### src/rtl/multicycle_control.sv
// multicycle_control: sequences each instruction through FETCH, DECODE, EXEC,
// MEM and WB, driving datapath strobes decoded from the current state and the
// latched opcode. MEM waits on mem_ready with an optional timeout, retired
// instructions are counted (wrapping), and HALT is terminal until reset.
module multicycle_control #(
  parameter int INSTR_W     = 9,
  parameter int OPC_W       = 3,
  parameter int OPC_LW      = 5,
  parameter int OPC_SW      = 6,
  parameter int OPC_BR      = 7,
  parameter int MEM_TIMEOUT = 16,
  parameter int CNT_W       = 16
) (
  input  logic               clk,
  input  logic               init_n,
  input  logic [INSTR_W-1:0] instruction,
  input  logic               instr_valid,
  input  logic               mem_ready,
  input  logic               halt_req,
  output logic               ir_load,
  output logic               pc_en,
  output logic               write_enable,
  output logic [OPC_W-1:0]   alu_op,
  output logic               alu_src,
  output logic               mem_read,
  output logic               mem_write,
  output logic               branch,
  output logic               mem_to_reg,
  output logic               busy,
  output logic               halted,
  output logic               err_illegal,
  output logic               err_timeout,
  output logic [CNT_W-1:0]   retired
);

  // Wait counter only has to reach MEM_TIMEOUT-1.
  localparam int WAIT_W  = (MEM_TIMEOUT > 1) ? $clog2(MEM_TIMEOUT) : 1;
  localparam int NUM_OPC = 1 << OPC_W;

  localparam logic [OPC_W-1:0]  OPC_LW_C  = OPC_W'(OPC_LW);
  localparam logic [OPC_W-1:0]  OPC_SW_C  = OPC_W'(OPC_SW);
  localparam logic [OPC_W-1:0]  OPC_BR_C  = OPC_W'(OPC_BR);
  localparam logic [WAIT_W-1:0] WAIT_LAST = (MEM_TIMEOUT > 0) ? WAIT_W'(MEM_TIMEOUT - 1) : '0;

  typedef enum logic [2:0] {
    S_FETCH  = 3'd0,
    S_DECODE = 3'd1,
    S_EXEC   = 3'd2,
    S_MEM    = 3'd3,
    S_WB     = 3'd4,
    S_HALT   = 3'd5
  } state_t;

  state_t              state_reg;
  logic [INSTR_W-1:0]  ir_reg;
  logic [WAIT_W-1:0]   wait_reg;
  logic [CNT_W-1:0]    retired_reg;

  logic [OPC_W-1:0]    opc;
  logic [NUM_OPC-1:0]  legal_tab;
  logic                is_lw;
  logic                is_sw;
  logic                is_br;
  logic                is_legal;
  logic                mem_timeout;
  logic                unused_operand;

  assign opc = ir_reg[INSTR_W-1 -: OPC_W];

  // Operand bits are consumed by the datapath, not by this controller.
  assign unused_operand = ^ir_reg[INSTR_W-OPC_W-1:0];

  // Legality table: ALU opcodes below OPC_LW plus the three explicit opcodes.
  genvar gi;
  generate
    for (gi = 0; gi < NUM_OPC; gi++) begin : g_legal
      assign legal_tab[gi] = (gi < OPC_LW) || (gi == OPC_LW) ||
                             (gi == OPC_SW) || (gi == OPC_BR);
    end
  endgenerate

  // Opcode classification; an unknown opcode fails the if and reads as illegal.
  always_comb begin
    is_lw    = (opc == OPC_LW_C);
    is_sw    = (opc == OPC_SW_C);
    is_br    = (opc == OPC_BR_C);
    is_legal = 1'b0;
    if (legal_tab[opc]) begin
      is_legal = 1'b1;
    end
  end

  // Timeout fires on the last permitted wait cycle only if memory is still not ready.
  always_comb begin
    mem_timeout = 1'b0;
    if ((MEM_TIMEOUT != 0) && !mem_ready && (wait_reg == WAIT_LAST)) begin
      mem_timeout = 1'b1;
    end
  end

  // Instruction sequencer: state, IR, MEM wait counter and retire counter.
  always_ff @(posedge clk or negedge init_n) begin
    if (!init_n) begin
      state_reg   <= S_FETCH;
      ir_reg      <= '0;
      wait_reg    <= '0;
      retired_reg <= '0;
    end else begin
      case (state_reg)
        S_FETCH: begin
          if (halt_req) begin
            state_reg <= S_HALT;
          end else if (instr_valid) begin
            ir_reg    <= instruction;
            state_reg <= S_DECODE;
          end
        end
        S_DECODE: begin
          if (is_legal) begin
            state_reg <= S_EXEC;
          end else begin
            state_reg <= S_FETCH;
          end
        end
        S_EXEC: begin
          if (is_br) begin
            retired_reg <= retired_reg + CNT_W'(1);
            state_reg   <= S_FETCH;
          end else if (is_lw || is_sw) begin
            wait_reg  <= '0;
            state_reg <= S_MEM;
          end else begin
            state_reg <= S_WB;
          end
        end
        S_MEM: begin
          if (mem_ready) begin
            if (is_lw) begin
              state_reg <= S_WB;
            end else begin
              retired_reg <= retired_reg + CNT_W'(1);
              state_reg   <= S_FETCH;
            end
          end else if (mem_timeout) begin
            state_reg <= S_FETCH;
          end else if (MEM_TIMEOUT != 0) begin
            wait_reg <= wait_reg + WAIT_W'(1);
          end
        end
        S_WB: begin
          retired_reg <= retired_reg + CNT_W'(1);
          state_reg   <= S_FETCH;
        end
        S_HALT: begin
          state_reg <= S_HALT;
        end
        default: begin
          state_reg <= S_FETCH;
        end
      endcase
    end
  end

  // Strobe decode from state and latched opcode; ir_load is masked during reset.
  always_comb begin
    ir_load      = 1'b0;
    pc_en        = 1'b0;
    write_enable = 1'b0;
    alu_op       = '0;
    alu_src      = 1'b0;
    mem_read     = 1'b0;
    mem_write    = 1'b0;
    branch       = 1'b0;
    mem_to_reg   = 1'b0;
    busy         = 1'b0;
    halted       = 1'b0;
    err_illegal  = 1'b0;
    err_timeout  = 1'b0;
    case (state_reg)
      S_FETCH: begin
        ir_load = init_n & instr_valid & ~halt_req;
      end
      S_DECODE: begin
        busy = 1'b1;
        if (!is_legal) begin
          err_illegal = 1'b1;
          pc_en       = 1'b1;
        end
      end
      S_EXEC: begin
        busy   = 1'b1;
        alu_op = opc;
        if (is_br) begin
          branch = 1'b1;
          pc_en  = 1'b1;
        end else if (is_lw || is_sw) begin
          alu_src = 1'b1;
        end
      end
      S_MEM: begin
        busy      = 1'b1;
        mem_read  = is_lw;
        mem_write = is_sw;
        if (mem_ready) begin
          pc_en = is_sw;
        end else if (mem_timeout) begin
          pc_en       = 1'b1;
          err_timeout = 1'b1;
        end
      end
      S_WB: begin
        busy         = 1'b1;
        write_enable = 1'b1;
        pc_en        = 1'b1;
        mem_to_reg   = is_lw;
      end
      S_HALT: begin
        halted = 1'b1;
      end
      default: begin
        busy = 1'b0;
      end
    endcase
  end

  assign retired = retired_reg;

endmodule

### config.mk
export PLATFORM = ihp-sg13g2
export DESIGN_NAME = multicycle_control
export DESIGN_NICKNAME = d
export VERILOG_FILES = /design/src/rtl/multicycle_control.sv
export SDC_FILE = /design/constraint.sdc
export NUM_CORES = 1
export LEC_CHECK = 0
export ABC_AREA = 0
export BUFFER_PORTS_ARGS = -buffer_cell sg13g2_buf_2
export CAP_MARGIN = 20
export CORE_MARGIN = 24
export CORE_UTILIZATION = 44
export DETAILED_ROUTE_END_ITERATION = 7
export PLACE_DENSITY = 0.73
export SKIP_CTS_REPAIR_TIMING = 1
export SYNTH_ARGS = -nofsm -noshare
export SYNTH_HDL_FRONTEND = slang
export SYNTH_SLANG_ARGS = --single-unit
### constraint.sdc
create_clock -name clk -period 1.16 [get_ports clk]
set_input_delay 0.058 -clock clk [delete_from_list [all_inputs] [get_ports clk]]
set_output_delay 0.058 -clock clk [all_outputs]
set_load 0.02 [all_outputs]
Word level (Yosys, flattened, before mapping) --
Memory sizes are Yosys's and may differ from the RTL's. Cells that the tools add are included.
Word-level totals: memories kept 1, memory bits (read-only) 8, register bits 32, bits of input ports 14
Memory list:
- (name not given) | words 8, width 1, read ports 1, clocked after memory_dff 0, write ports 0, RTL line 88 | if (legal_tab[opc]) begin
Operators by class: add/sub/neg operators 2, eq/ne operators 18, magnitude comparators 1, mux-type cells 41, bitwise operators 3, reductions and logical operators 11
Operators by type and width (number):
- two-way mux 16 bit | 3
- case mux 16 bit (3 select lines) | 1
- two-way mux 3 bit | 8
- two-way mux 1 bit | 21
- adder 16 x 1 -> 16 bit (second input constant) | 1
- two-way mux 4 bit | 4
- == test 3 bit (second input constant) | 5
- case mux 3 bit (5 select lines) | 1
- inequality test 2 bit (second input constant) | 7
- case mux 4 bit (2 select lines) | 1
- == test 3 x 2 -> 1 bit (second input constant) | 2
- inequality test 3 bit (second input constant) | 2
- AND reduction 5 bit | 1
- adder 4 x 1 -> 4 bit (second input constant) | 1
- == test 4 bit (second input constant) | 1
- less-than comparator 3 x 4 -> 1 bit (second input constant) | 1
- case mux 1 bit (4 select lines) | 1
- AND reduction 4 bit | 1
- OR reduction 4 bit | 1
- == test 3 x 1 -> 1 bit (second input constant) | 1
- zero test 3 bit | 1
- AND reduction 3 bit | 1
- nonzero test 3 bit | 1
- bitwise AND 1 bit | 2
- other kinds (7) | 7

Logic depth before layout (Yosys ltp) --
Gate-level depths: netlist of run 1.
depth after elaboration 6, mapped depth 7, gate-level depth less buffers 5

Worst setup path before layout of run 1 --
OpenSTA, ideal clock, no wires.
kind reg-to-reg, start point reg retired_reg[0] (netlist: retired[0]), end point reg retired_reg[14] (netlist: retired[14]), path buffers 1, cell stages (with the launch flop) 7, slack -0.048 ns, period minus slack after synthesis 1.208 ns, arrival time 1.083 ns, required time 1.035 ns, library setup time 0.125 ns, cell sequence dfrbpq_1 -> and2_1 -> and4_1 -> buf_2 -> and4_2 -> nand4_1 -> xnor2_1
On the way: longest elaborated chain between the ends 4, elaborated cells between the ends (all ways) 5
RTL lines:
- from (decl) | RTL line 57 | logic [CNT_W-1:0] retired_reg;
- from (signal assigned) | RTL line 127 | retired_reg <= retired_reg + CNT_W'(1);
- from (signal assigned) | RTL line 141 | retired_reg <= retired_reg + CNT_W'(1);
- from (signal assigned) | RTL line 151 | retired_reg <= retired_reg + CNT_W'(1);
- adder 16 x 1 -> 16 bit (*) | RTL line 127, 141, 151
- two-way mux 16 bit | RTL line 138 | if (is_lw) begin
- two-way mux 16 bit | RTL line 137 | if (mem_ready) begin
- case mux 16 bit (3 select lines) (*) | RTL line 109 | case (state_reg)
Mark *: on every way between the ends. The rest lies on a longest branch, timed or not. The select of a mux whose other input is x is not followed. A chain may end at the register's enable or synchronous reset.

Worst setup path after layout of run 1 --
start point reg state_reg[1], end point out pc_en
On the way: longest elaborated chain between the ends 2, elaborated cells between the ends (all ways) 5
RTL lines:
- from (decl) | RTL line 54 | state_t state_reg;
- from (signal assigned) | RTL line 104 | state_reg <= S_FETCH;
- from (signal assigned) | RTL line 112 | state_reg <= S_HALT;
- from (signal assigned) | RTL line 115 | state_reg <= S_DECODE;
- == test 3 bit, or another cell as far along | RTL line 179 | case (state_reg)
- case mux 1 bit (4 select lines) (*) | RTL line 179
- to (decl) | RTL line 21 | output logic pc_en,
Mark *: on every way between the ends. The rest lies on a longest branch, timed or not.

==> impl_results.md, run 1 <==
- Cell count after synthesis: 135
- Pint: 2180 uW
- Area leader, netlist: dfrbpq_1
- CTS max path bufs: 2
- Initial antenna violation count: 0
- Worst hold path cell count: 3
- Most common cell in the synthesized netlist: dfrbpq_1
- Netlist Area Pre-Place: 0.00242 sq mm
- Final setup fails: 0
- Seq cells post-synth: 26
- Area of the multi-input gates: 0.00110 sq mm
- Final wirelength: 4820 um
- Final std cells w/o fill: 204
- Power share of the clock group: 11.6%
- Nets: 218
- Flop2flop setup slack: 0.07 ns
- Congestion Overflow GR: 0
- Detail Placement HPWL: 3910 um
- MaxCap Viol Count: 0
- Num rows: 18
- Critical Path Sink Type: output port
- Top post-synthesis cells by area: dfrbpq_1, xnor2_1, nand4_1, mux2_1, nand2_1
- Metal4 Usage GRT: 0.161%
- Library cells used by synthesis: 27
- Register area: 0.00128 sq mm
- Fmax: 894 MHz
- CTS H-tree depth: 2
- DRT antenna net count: 0
- Final setup TNS: 0 ns
- Psw: 874 uW
- Largest net degree at the start of global routing: 9
- Leakage power: 0.142 uW
- First-pass GRT wire length: 7620 um
- RePlAce Congestion: 0.524
- First DRT Iteration DRCs: 89
- PwrDens: 994 mW/mm^2
- Seq pwr share: 55.5%
- Worst slew pin tran: 0.209 ns
- Vias per inst: 5.57
- Synth cell count leaders: dfrbpq_1, xnor2_1, nand2_1, nand4_1
- Worst rel slew slack: 91.7%
- Comb pwr share: 32.9%
- CP Data Arrival Time: 1.06 ns
- Core box area: 0.00503 sq mm
- Crit path required time: 1.10 ns
- GR Util Metal3: 7.96%
- Skew final: 0.00539 ns
- Period minus WS final: 1.12 ns
- Boundary pin count: 45
- Die area: 0.0149 sq mm
- IO buf count: 37
- Synth top area share: 52.6%
- Post-synth top flop: dfrbpq_1
- Mapped Nets: 149
- TritonCTS Buffers: 5
- Mean Syn Cell Area: 17.9 sq um
- Grt peak-use layer: Metal2
- Worst min path class: input port to flop
- DR WL/cell: 23.6 um
- Crit start category: flop
- Die Ht: 122 um
- Initial Utilization: 48.1%
- Filler Cells Inserted: 254
- Share of cells above drive strength 1: 32.8%
- Pre-antenna DRT Iters: 4
- Number of global-route vias before repair: 1193
- Root buf cell: buf_4
- Kind of critical path: flop to output port
- RSZ-0062 raised after global routing: yes
- Largest register FFs: 16
- Worst VDD drop: 11.0 mV
- Worst R2R End: retired[15]
- Worst Path Max Fanout: 8
- DRC viols: 0
- Metal2 Usage GRT: 11.2%
- Endpoints failing hold: 0
- Clock-pin slew on the worst setup and hold paths: 0.05 ns
- Max-slew violation count: 0
- Placed cell count: 192
- Clock sink count: 26
- Outcome: finished, final reports clean
- Clock latency on the worst-skew pair: 0.20 ns
- Hold EP: state_reg[0]
- Final Cycle Share: 96.4%
- Register area share after synthesis: 52.6%
- Hold Crit Start: instr_valid
- Global Route Usage Sum: 4.73%
- Vias: 1137
- Reg-to-reg startpoint: state_reg[1]
- Max-fanout violation count: 0
- Tap Count: 0
- YS warnings: 1
- Reg2Reg Depth: 7
- Switching Share: 28.6%
- Number of diodes: 0
- Synth-to-Final Area Change: 26.9%
- Final Util: 61.1%
- TritonCTS clock tree: built
- Die width: 122 um
## cell usage in the layout, fill, tap and decap left out, types with 6 or more instances in the layout
master     n
dfrbpq_2   6
nand3_1    8
dfrbpq_1  20
xnor2_1   16
nor2_1     7
buf_2     43
nand2_1    9
o21ai_1    7
buf_4      6
inv_1      8
nand4_1   10
buf_1     22
a21oi_1    7
## cell type report
class | instances | share of cell area [%]
clock buffers | 5 | 2.36
clock inverters | 2 | 0.354
inverters | 6 | 1.06
multi-input cells | 98 | 35.8
flip-flops and latches | 26 | 41.8
tie cells | 1 | 0.236
repair buffers | 66 | 18.4
## worst max-delay path by stage
stage	startpoint	to	slack, ns
2_1_floorplan	retired[0]	retired[14]	-0.00008
3_3_place_gp	ir_reg[7]	retired[7]	0.05
3_5_place_dp	ir_reg[7]	retired[10]	0.03
4_1_cts	state_reg[1]	pc_en	-0.08
5_1_grt	state_reg[1]	retired[15]	-0.07
6_report	state_reg[1]	pc_en	0.04
## metal layers
metal	routed length [um]	share of wire [%]
Metal2	2380	49
Metal4	94	2.0
Metal3	2340	49
Metal5	0	0
## power by group through the flow
stage | registers [uW] | clock network (uW) | logic [uW]
after floorplan | 1750 | 0 | 541
after global placement | 1690 | 0 | 915
after detailed placement | 1700 | 0 | 935
after CTS | 1680 | 366 | 936
after global routing | 1720 | 399 | 1120
final | 1700 | 353 | 1010
## cell families (layout without fill, tap and decap cells)
logic type | Yosys count | after routing | synth area share (%)
other | 1 | 1 | 0.300
muxes | 4 | 4 | 3.00
DFF | 26 | 26 | 52.6
and+or+nand+nor | 61 | 61 | 24.0
xor gates and xnor gates | 18 | 18 | 10.8
buffers and inverters | 10 | 79 | 3.60
AOI/OAI and AO/OA | 15 | 15 | 5.70
## per-stage QoR
stage                     hold WS, ns  power, uW  instance area, sq um  worst slack (ns)
after detailed placement        0.250       2630                  2890            0.0319
after global routing           0.0401       3240                  3070           -0.0741
final                          0.0499       3050                  3070            0.0413
after global placement          0.249       2600                  2890            0.0487
after floorplan                 0.155       2290                  2430        -0.0000790
after CTS                      0.0368       2990                  2970           -0.0794
## critical path: stages (launching register included)
cell and delay [ns]:
dfrbpq_2 0.19, buf_2 0.12, nand2_1 0.10, nor3_2 0.11, nor2b_2 0.14, a21oi_1 0.05
nand3_1 0.05, buf_2 0.10
Note: power is estimated with default switching activity, not from simulation.
==> run 2: changes to the inputs <==
ABC_AREA = 1   (was 0)
CORE_UTILIZATION = 28   (was 44)
PLACE_DENSITY = default   (was 0.73)
==> run 2 against run 1 <==
The run now ends with negative setup slack unresolved. Highest routed layer unchanged. Area after synthesis up 1.4%. Register-to-register slack worse by 0.08 ns. Setup slack worse by 0.056 ns. Global-route usage down 1.3 points. Clock-buffer cell count up 1. Clock power up 3%.
==> impl_results.md, run 2 <==
- Outcome: finished, violations left
- Violated checks: negative setup slack
- Kind of critical path: flop to flop
- Max-fanout violation count: 0 (unchanged)
- Boundary pin count: 45 (unchanged)
- Die width: 142 um (+16%)
- Vias: 1194 (+5.0%)
- DRT antenna net count: 0 (unchanged)
- Initial Utilization: 28.9% (-19 points)
- Placed cell count: 211 (+9.9%)
- Detail Placement HPWL: 3980 um (+1.9%)
- RePlAce Congestion: 0.486 (-7.2%)
- Root buf cell: buf_4
- Global Route Usage Sum: 3.40% (-1.3 points)
- Flop2flop setup slack: -0.01 ns (-0.08 ns)
- Synth cell count leaders: dfrbpq_1, inv_1, nor2_1
- Most frequent cells in the layout: buf_1, buf_2, inv_1, dfrbpq_1, nand2_1
- DR WL Metal3: 1990 um (-15%)
- Library cells used by synthesis: 26 (-3.7%)
- Fmax: 851 MHz (-4.8%)
- Fraction of synthesized area in multiplexers: 0.739% (-2.3 points)
- First DRT Iteration DRCs: 54 (-39%)
- Clock-pin slew on the worst setup and hold paths: 0.05 ns (about the same)
- Post-synthesis xor/xnor area fraction: 8.28% (-2.5 points)
- Tap Count: 0 (unchanged)
- First-pass GRT wire length: 7280 um (-4.5%)
- Post-synthesis simple-gate area fraction: 27.3% (+3.3 points)
- TritonCTS Buffers: 5 (unchanged)
- Num rows: 24 (+6)
- Synth top area share: 51.9% (-0.74 points)
- Hold slack: 0.0377 ns (-0.0122 ns)
- Skew final: 0.00154 ns (-0.00385 ns)
- Leakage power: 0.335 uW (+140%)
- Core box area: 0.00849 sq mm (+69%)
- Final Util: 39.1% (-22 points)
- Worst VDD drop: 5.42 mV (-51%)
- Worst min path class: input port to flop
- Nets: 255 (+17%)
- Cell count after synthesis: 156 (+16%)
- Compound-Gate Fraction of Synth Area: 4.14% (-1.6 points)
- TritonCTS clock tree: built
- Initial antenna violation count: 0 (unchanged)
- Register area share after synthesis: 51.9% (-0.74 points)
- Number of diodes: 0 (unchanged)
- Max-slew violation count: 0 (unchanged)
- RSZ-0062 raised after global routing: yes
- WL Metal4: 130 um (+38%)
- IO buf count: 37 (unchanged)
- Power Total: 3220 uW (+5.4%)
- Routed Metal2 length: 3010 um (+26%)
- Crit start category: flop
- Seq cells post-synth: 26 (unchanged)
- Critical Path Sink Type: flop
- Final setup fails: 3 (+3)
- Clock latency on the worst-skew pair: 0.19 ns (about the same)
- Die area: 0.0201 sq mm (+34%)
- Worst rel slew slack: 91.1% (-0.58 points)
- Worst slew pin tran: 0.223 ns (+0.0146 ns)
- Reg-to-reg startpoint: state_reg[2]
- Worst Path Max Fanout: 5 (-3)
- Mean Syn Cell Area: 15.7 sq um (-12%)
- Endpoints failing hold: 0 (unchanged)
- MaxCap Viol Count: 0 (unchanged)
- Pre-antenna DRT Iters: 4 (unchanged)
- End point of the critical path: retired[11]
- Synth-to-Final Area Change: 35.2%
- Number of global-route vias before repair: 1165 (-2.3%)
- Top sig layer: Metal4
- Reg2Reg Depth: 12 (+5)
- Area leader, netlist: dfrbpq_1
- Netlist Area Pre-Place: 0.00245 sq mm (+1.4%)
- Crit path required time: 1.23 ns (+0.13 ns)
- PwrDens: 970 mW/mm^2 (-2.4%)
- Worst R2R End: retired[11]
- CTS H-tree depth: 2 (unchanged)
- Period minus WS final: 1.17 ns (+0.0560 ns)
- Share of cells above drive strength 1: 34.7% (+1.9 points)
- DRC viols: 0 (unchanged)
- Final Cycle Share: 101% (+4.8 points)
- Most common cell after layout, fill and taps aside: buf_1
- Final worst slack: -0.0147 ns (-0.0560 ns)
- Vias per inst: 4.93 (-11%)
- Final wirelength: 5130 um (+6.5%)
- Main combinational cell family by area after synthesis: simple AND/OR/NAND/NOR gates
- Register area: 0.00128 sq mm (-0.28%)
- Critical path startpoint: state_reg[2]
- DR WL/cell: 21.2 um (-10%)
- Most common cell in the synthesized netlist: dfrbpq_1
- Top post-synthesis cells by area: dfrbpq_1, xnor2_1, nor2_1, nand2_1, inv_1
- Clock sink count: 26 (unchanged)
- Largest register FFs: 16 (unchanged)
- Final std cells w/o fill: 242 (+19%)
- Congestion Overflow GR: 0 (unchanged)
- YS warnings: 1 (unchanged)
- Area of the multi-input gates: 0.00107 sq mm (-2.6%)
- Filler Cells Inserted: 567 (+120%)
- CP Data Arrival Time: 1.24 ns (+0.18 ns)
- Mapped Nets: 170 (+14%)
- Largest net degree at the start of global routing: 9 (unchanged)
- Post-synth top flop: dfrbpq_1
- CTS max path bufs: 2 (unchanged)
- Die Ht: 142 um (+16%)
==> run 2: changes by cell type after synthesis, sizes merged, moves of 4 or more <==
cell	before	now
inv	6	26
nor2	8	24
nand2	10	21
and2	5	1
and4	4	0
o21ai	7	1
nand4	10	3
xnor2	16	12
nor3	4	8
==> run 2: how the worst min path moves through the flow <==
stage | from | end | slack [ns] | cells after the start
2_1_floorplan | init_n | ir_reg[6] | 0.16 | 0
3_3_place_gp | instruction[6] | ir_reg[6] | 0.24 | 3
3_5_place_dp | instruction[6] | ir_reg[6] | 0.24 | 3
4_1_cts | instruction[6] | ir_reg[6] | 0.03 | 3
5_1_grt | instruction[6] | ir_reg[6] | 0.03 | 3
6_report | instruction[6] | ir_reg[6] | 0.04 | 3
==> run 2: power breakdown <==
group	switching (uW)	internal, uW	total, uW
Sequential	97.0	1550	1650
Combinational	672	532	1200
Clock	191	174	365
==> run 2: layout make-up <==
cell class,count,share of cell area (%)
Sequential cell,26,38.6
Tie cell,1,0.219
Timing Repair Buffer,81,21.3
Clock buffer,6,2.41
Inverter,26,4.92
Multi-Input combinational cell,100,32.3
Clock inverter,2,0.328
==> run 2: metal layers <==
layer,vias to the layer above,GRT usage [%]
Metal1,683,-
Metal2,493,8.86
Metal3,18,5.18
Metal4,0,0
Metal5,-,0
==> run 2: through the flow <==
stage	setup slack (ns)	area [sq um]	TNS [ns]
4_1_cts	-0.0935	3050	-0.250
3_3_place_gp	-0.00739	2960	-0.00739
5_1_grt	-0.129	3320	-1.04
2_1_floorplan	-0.0252	2510	-0.0708
3_5_place_dp	-0.0172	2960	-0.0172
6_report	-0.0147	3320	-0.0284
==> run 2: logic make-up (layout without fill, tap and decap cells) <==
| kind of cell | Yosys count | after routing |
|---|---|---|
| flip-flops | 26 | 26 |
| other | 1 | 1 |
| AND/OR/NAND/NOR | 74 | 74 |
| XOR/XNOR | 14 | 14 |
| buffers and inverters | 29 | 115 |
| AO/OA/AOI/OAI | 11 | 11 |
| multiplexers | 1 | 1 |
==> run 2: critical path, stage by stage, from the launching register on <==
cell      delay (ns)
dfrbpq_2        0.20
inv_4           0.03
nand2_2         0.04
nor2_2          0.05
inv_4           0.03
buf_1           0.09
nor2_2          0.05
nor2_1          0.06
and2_2          0.16
inv_4           0.06
buf_1           0.08
nor2_1          0.09
xnor2_1         0.11
==> run 3: changes to the inputs <==
CTS_BUF_LIST = sg13g2_buf_16   (was default)
==> run 3 against run 2 <==
The run still ends with negative setup slack unresolved. Via count fell by 2.8%. Cell area increased by 2.6%. Clock skew about the same. Highest routed layer unchanged.
==> impl_results.md, run 3 (synthesis gave the netlist of run 2 again) <==
- Most common cell after layout, fill and taps aside: buf_2
- Global Route Usage Sum: 3.38% (-0.020 points)
- Worst VDD drop: 8.73 mV (+61%)
- Critical Path Sink Type: flop
- Share of cells above drive strength 1: 35.2% (+0.46 points)
- Die width: 142 um (unchanged)
- Boundary pin count: 45 (unchanged)
- CTS max path bufs: 2 (unchanged)
- Max-slew violation count: 0 (unchanged)
- Worst Path Max Fanout: 3 (-2)
- Root buf cell: buf_16
- Largest net degree at the start of global routing: 9 (unchanged)
- DP Area: 0.00296 sq mm (unchanged)
- First-pass GRT wire length: 7270 um (about the same)
- Detail Placement HPWL: 3980 um (unchanged)
- Synth-to-Final Area Change: 38.7%
- Die area: 0.0201 sq mm (unchanged)
- Vias: 1160 (-2.8%)
- Final Cycle Share: 101% (-0.24 points)
- Flop2flop setup slack: -0.01 ns (about the same)
- CTS H-tree depth: 2 (unchanged)
- RSZ-0062 raised after global routing: yes
- DR WL Metal3: 1950 um (-2.0%)
- Most frequent cells in the layout: buf_2, buf_1, inv_1, dfrbpq_1, nand2_1
- Reg2Reg Depth: 8 (-4)
- Initial antenna violation count: 0 (unchanged)
- Clock sink count: 26 (unchanged)
- Worst hold path cell count: 3 (unchanged)
- Power Total: 3720 uW (+16%)
- Final wirelength: 5050 um (-1.6%)
- IO buf count: 37 (unchanged)
- Violated checks: negative setup slack
- DR WL/cell: 21.4 um (+0.94%)
- Core box area: 0.00849 sq mm (unchanged)
- WL Metal4: 4 um (-97%)
- Crit start category: flop
- Worst rel slew slack: 91.0% (-0.10 points)
- Number of diodes: 0 (unchanged)
- Max-fanout violation count: 0 (unchanged)
- Final worst slack: -0.0120 ns (+0.00276 ns)
- Kind of critical path: flop to flop
- Number of global-route vias before repair: 1161 (-0.34%)
- Endpoints failing hold: 0 (unchanged)
- Final setup fails: 2 (-1)
- Outcome: finished, violations left
- DRC viols: 0 (unchanged)
- Skew final: 0.00110 ns (-0.000439 ns)
- Reg-to-reg startpoint: retired[2]
- TritonCTS Buffers: 5 (unchanged)
- Pre-antenna DRT Iters: 3 (-1)
- Hold Crit Start: instruction[6]
- CP Data Arrival Time: 1.19 ns (-0.05 ns)
- First DRT Iteration DRCs: 66 (+22%)
- Worst slew pin tran: 0.226 ns (+0.00250 ns)
- Leakage power: 0.334 uW (-0.27%)
- Hold EP: ir_reg[6]
- Routed Metal2 length: 3090 um (+2.8%)
- Crit path required time: 1.18 ns (-0.05 ns)
- DP Worst Slack: -0.0172 ns (unchanged)
- Design area: 0.00341 sq mm (+2.6%)
- PwrDens: 1090 mW/mm^2 (+13%)
- Vias per inst: 4.92 (-0.38%)
- Worst R2R End: retired[15]
- MaxCap Viol Count: 0 (unchanged)
- Nets: 249 (-2.4%)
- Num rows: 24 (unchanged)
- Clock latency on the worst-skew pair: 0.13 ns (-0.06 ns)
- Initial Utilization: 28.9% (unchanged)
- Hold slack: 0.101 ns (+0.0632 ns)
- Fmax: 853 MHz (+0.24%)
- Clock-pin slew on the worst setup and hold paths: 0.02 ns (-0.03 ns)
- Die Ht: 142 um (unchanged)
- DRT antenna net count: 0 (unchanged)
- Period minus WS final: 1.17 ns (-0.00276 ns)
- Congestion Overflow GR: 0 (unchanged)
- RePlAce Congestion: 0.486 (unchanged)
- Tap Count: 0 (unchanged)
- TritonCTS clock tree: built
- Largest register FFs: 16 (unchanged)
- Worst min path class: input port to flop
run 3: changes by cell type in the layout (fill, tap and decap cells not counted), sizes merged:
cell | before | now
inv | 28 | 29
buf | 87 | 80
run 3: per-stage QoR:
stage | TNS, ns | instances | util, %
2_1_floorplan | -0.0708 | 156 | -
3_3_place_gp | -0.00739 | 211 | 34.8
3_5_place_dp | -0.0172 | 211 | 34.8
4_1_cts | -0.0666 | 219 | 37.7
5_1_grt | -0.774 | 236 | 40.1
6_report | -0.0149 | 236 | 40.1
run 3: worst max path at each step:
stage                      start            to  slack [ns]  depth (start not counted)
finish                retired[2]   retired[15]       -0.01                          8
CTS                 state_reg[1]  state_reg[1]       -0.02                         11
floorplan           state_reg[0]    retired[8]       -0.03                         10
global route          retired[2]   retired[15]       -0.13                          8
global placement    state_reg[1]  state_reg[1]      -0.007                         11
detailed placement  state_reg[1]  state_reg[1]       -0.02                         11
run 3: routing by layer:
layer   GRT usage (%)  up-vias  share of wire [%]
Metal1              -      668                  -
Metal2           8.98      488                 61
Metal3           5.02        4                 39
Metal4              0        0              0.079
Metal5              0        -                  0
run 3: worst max-delay path: stages (launching register included):
cell and delay, ns:
dfrbpq_2 0.18, nand2_2 0.06, nor2_2 0.07, nand4_1 0.15, nor3_2 0.13, nand3_1 0.15, nor3_2 0.11, nand3_1 0.10
xnor2_1 0.10
run 3: layout make-up:
type                    instances  area (sq um)
flip-flops and latches         26          1280
inverters                      26           165
multi-input cells             100          1060
clock buffers                   5           227
repair buffers                 75           646
fillers                       554          5090
tie cells                       1          7.26
clock inverters                 3          16.3
run 3: report_power, final:
group          switching [uW]  total [uW]  internal (uW)
Sequential               96.1        1660           1560
Combinational             656        1170            514
Clock                     261         897            635
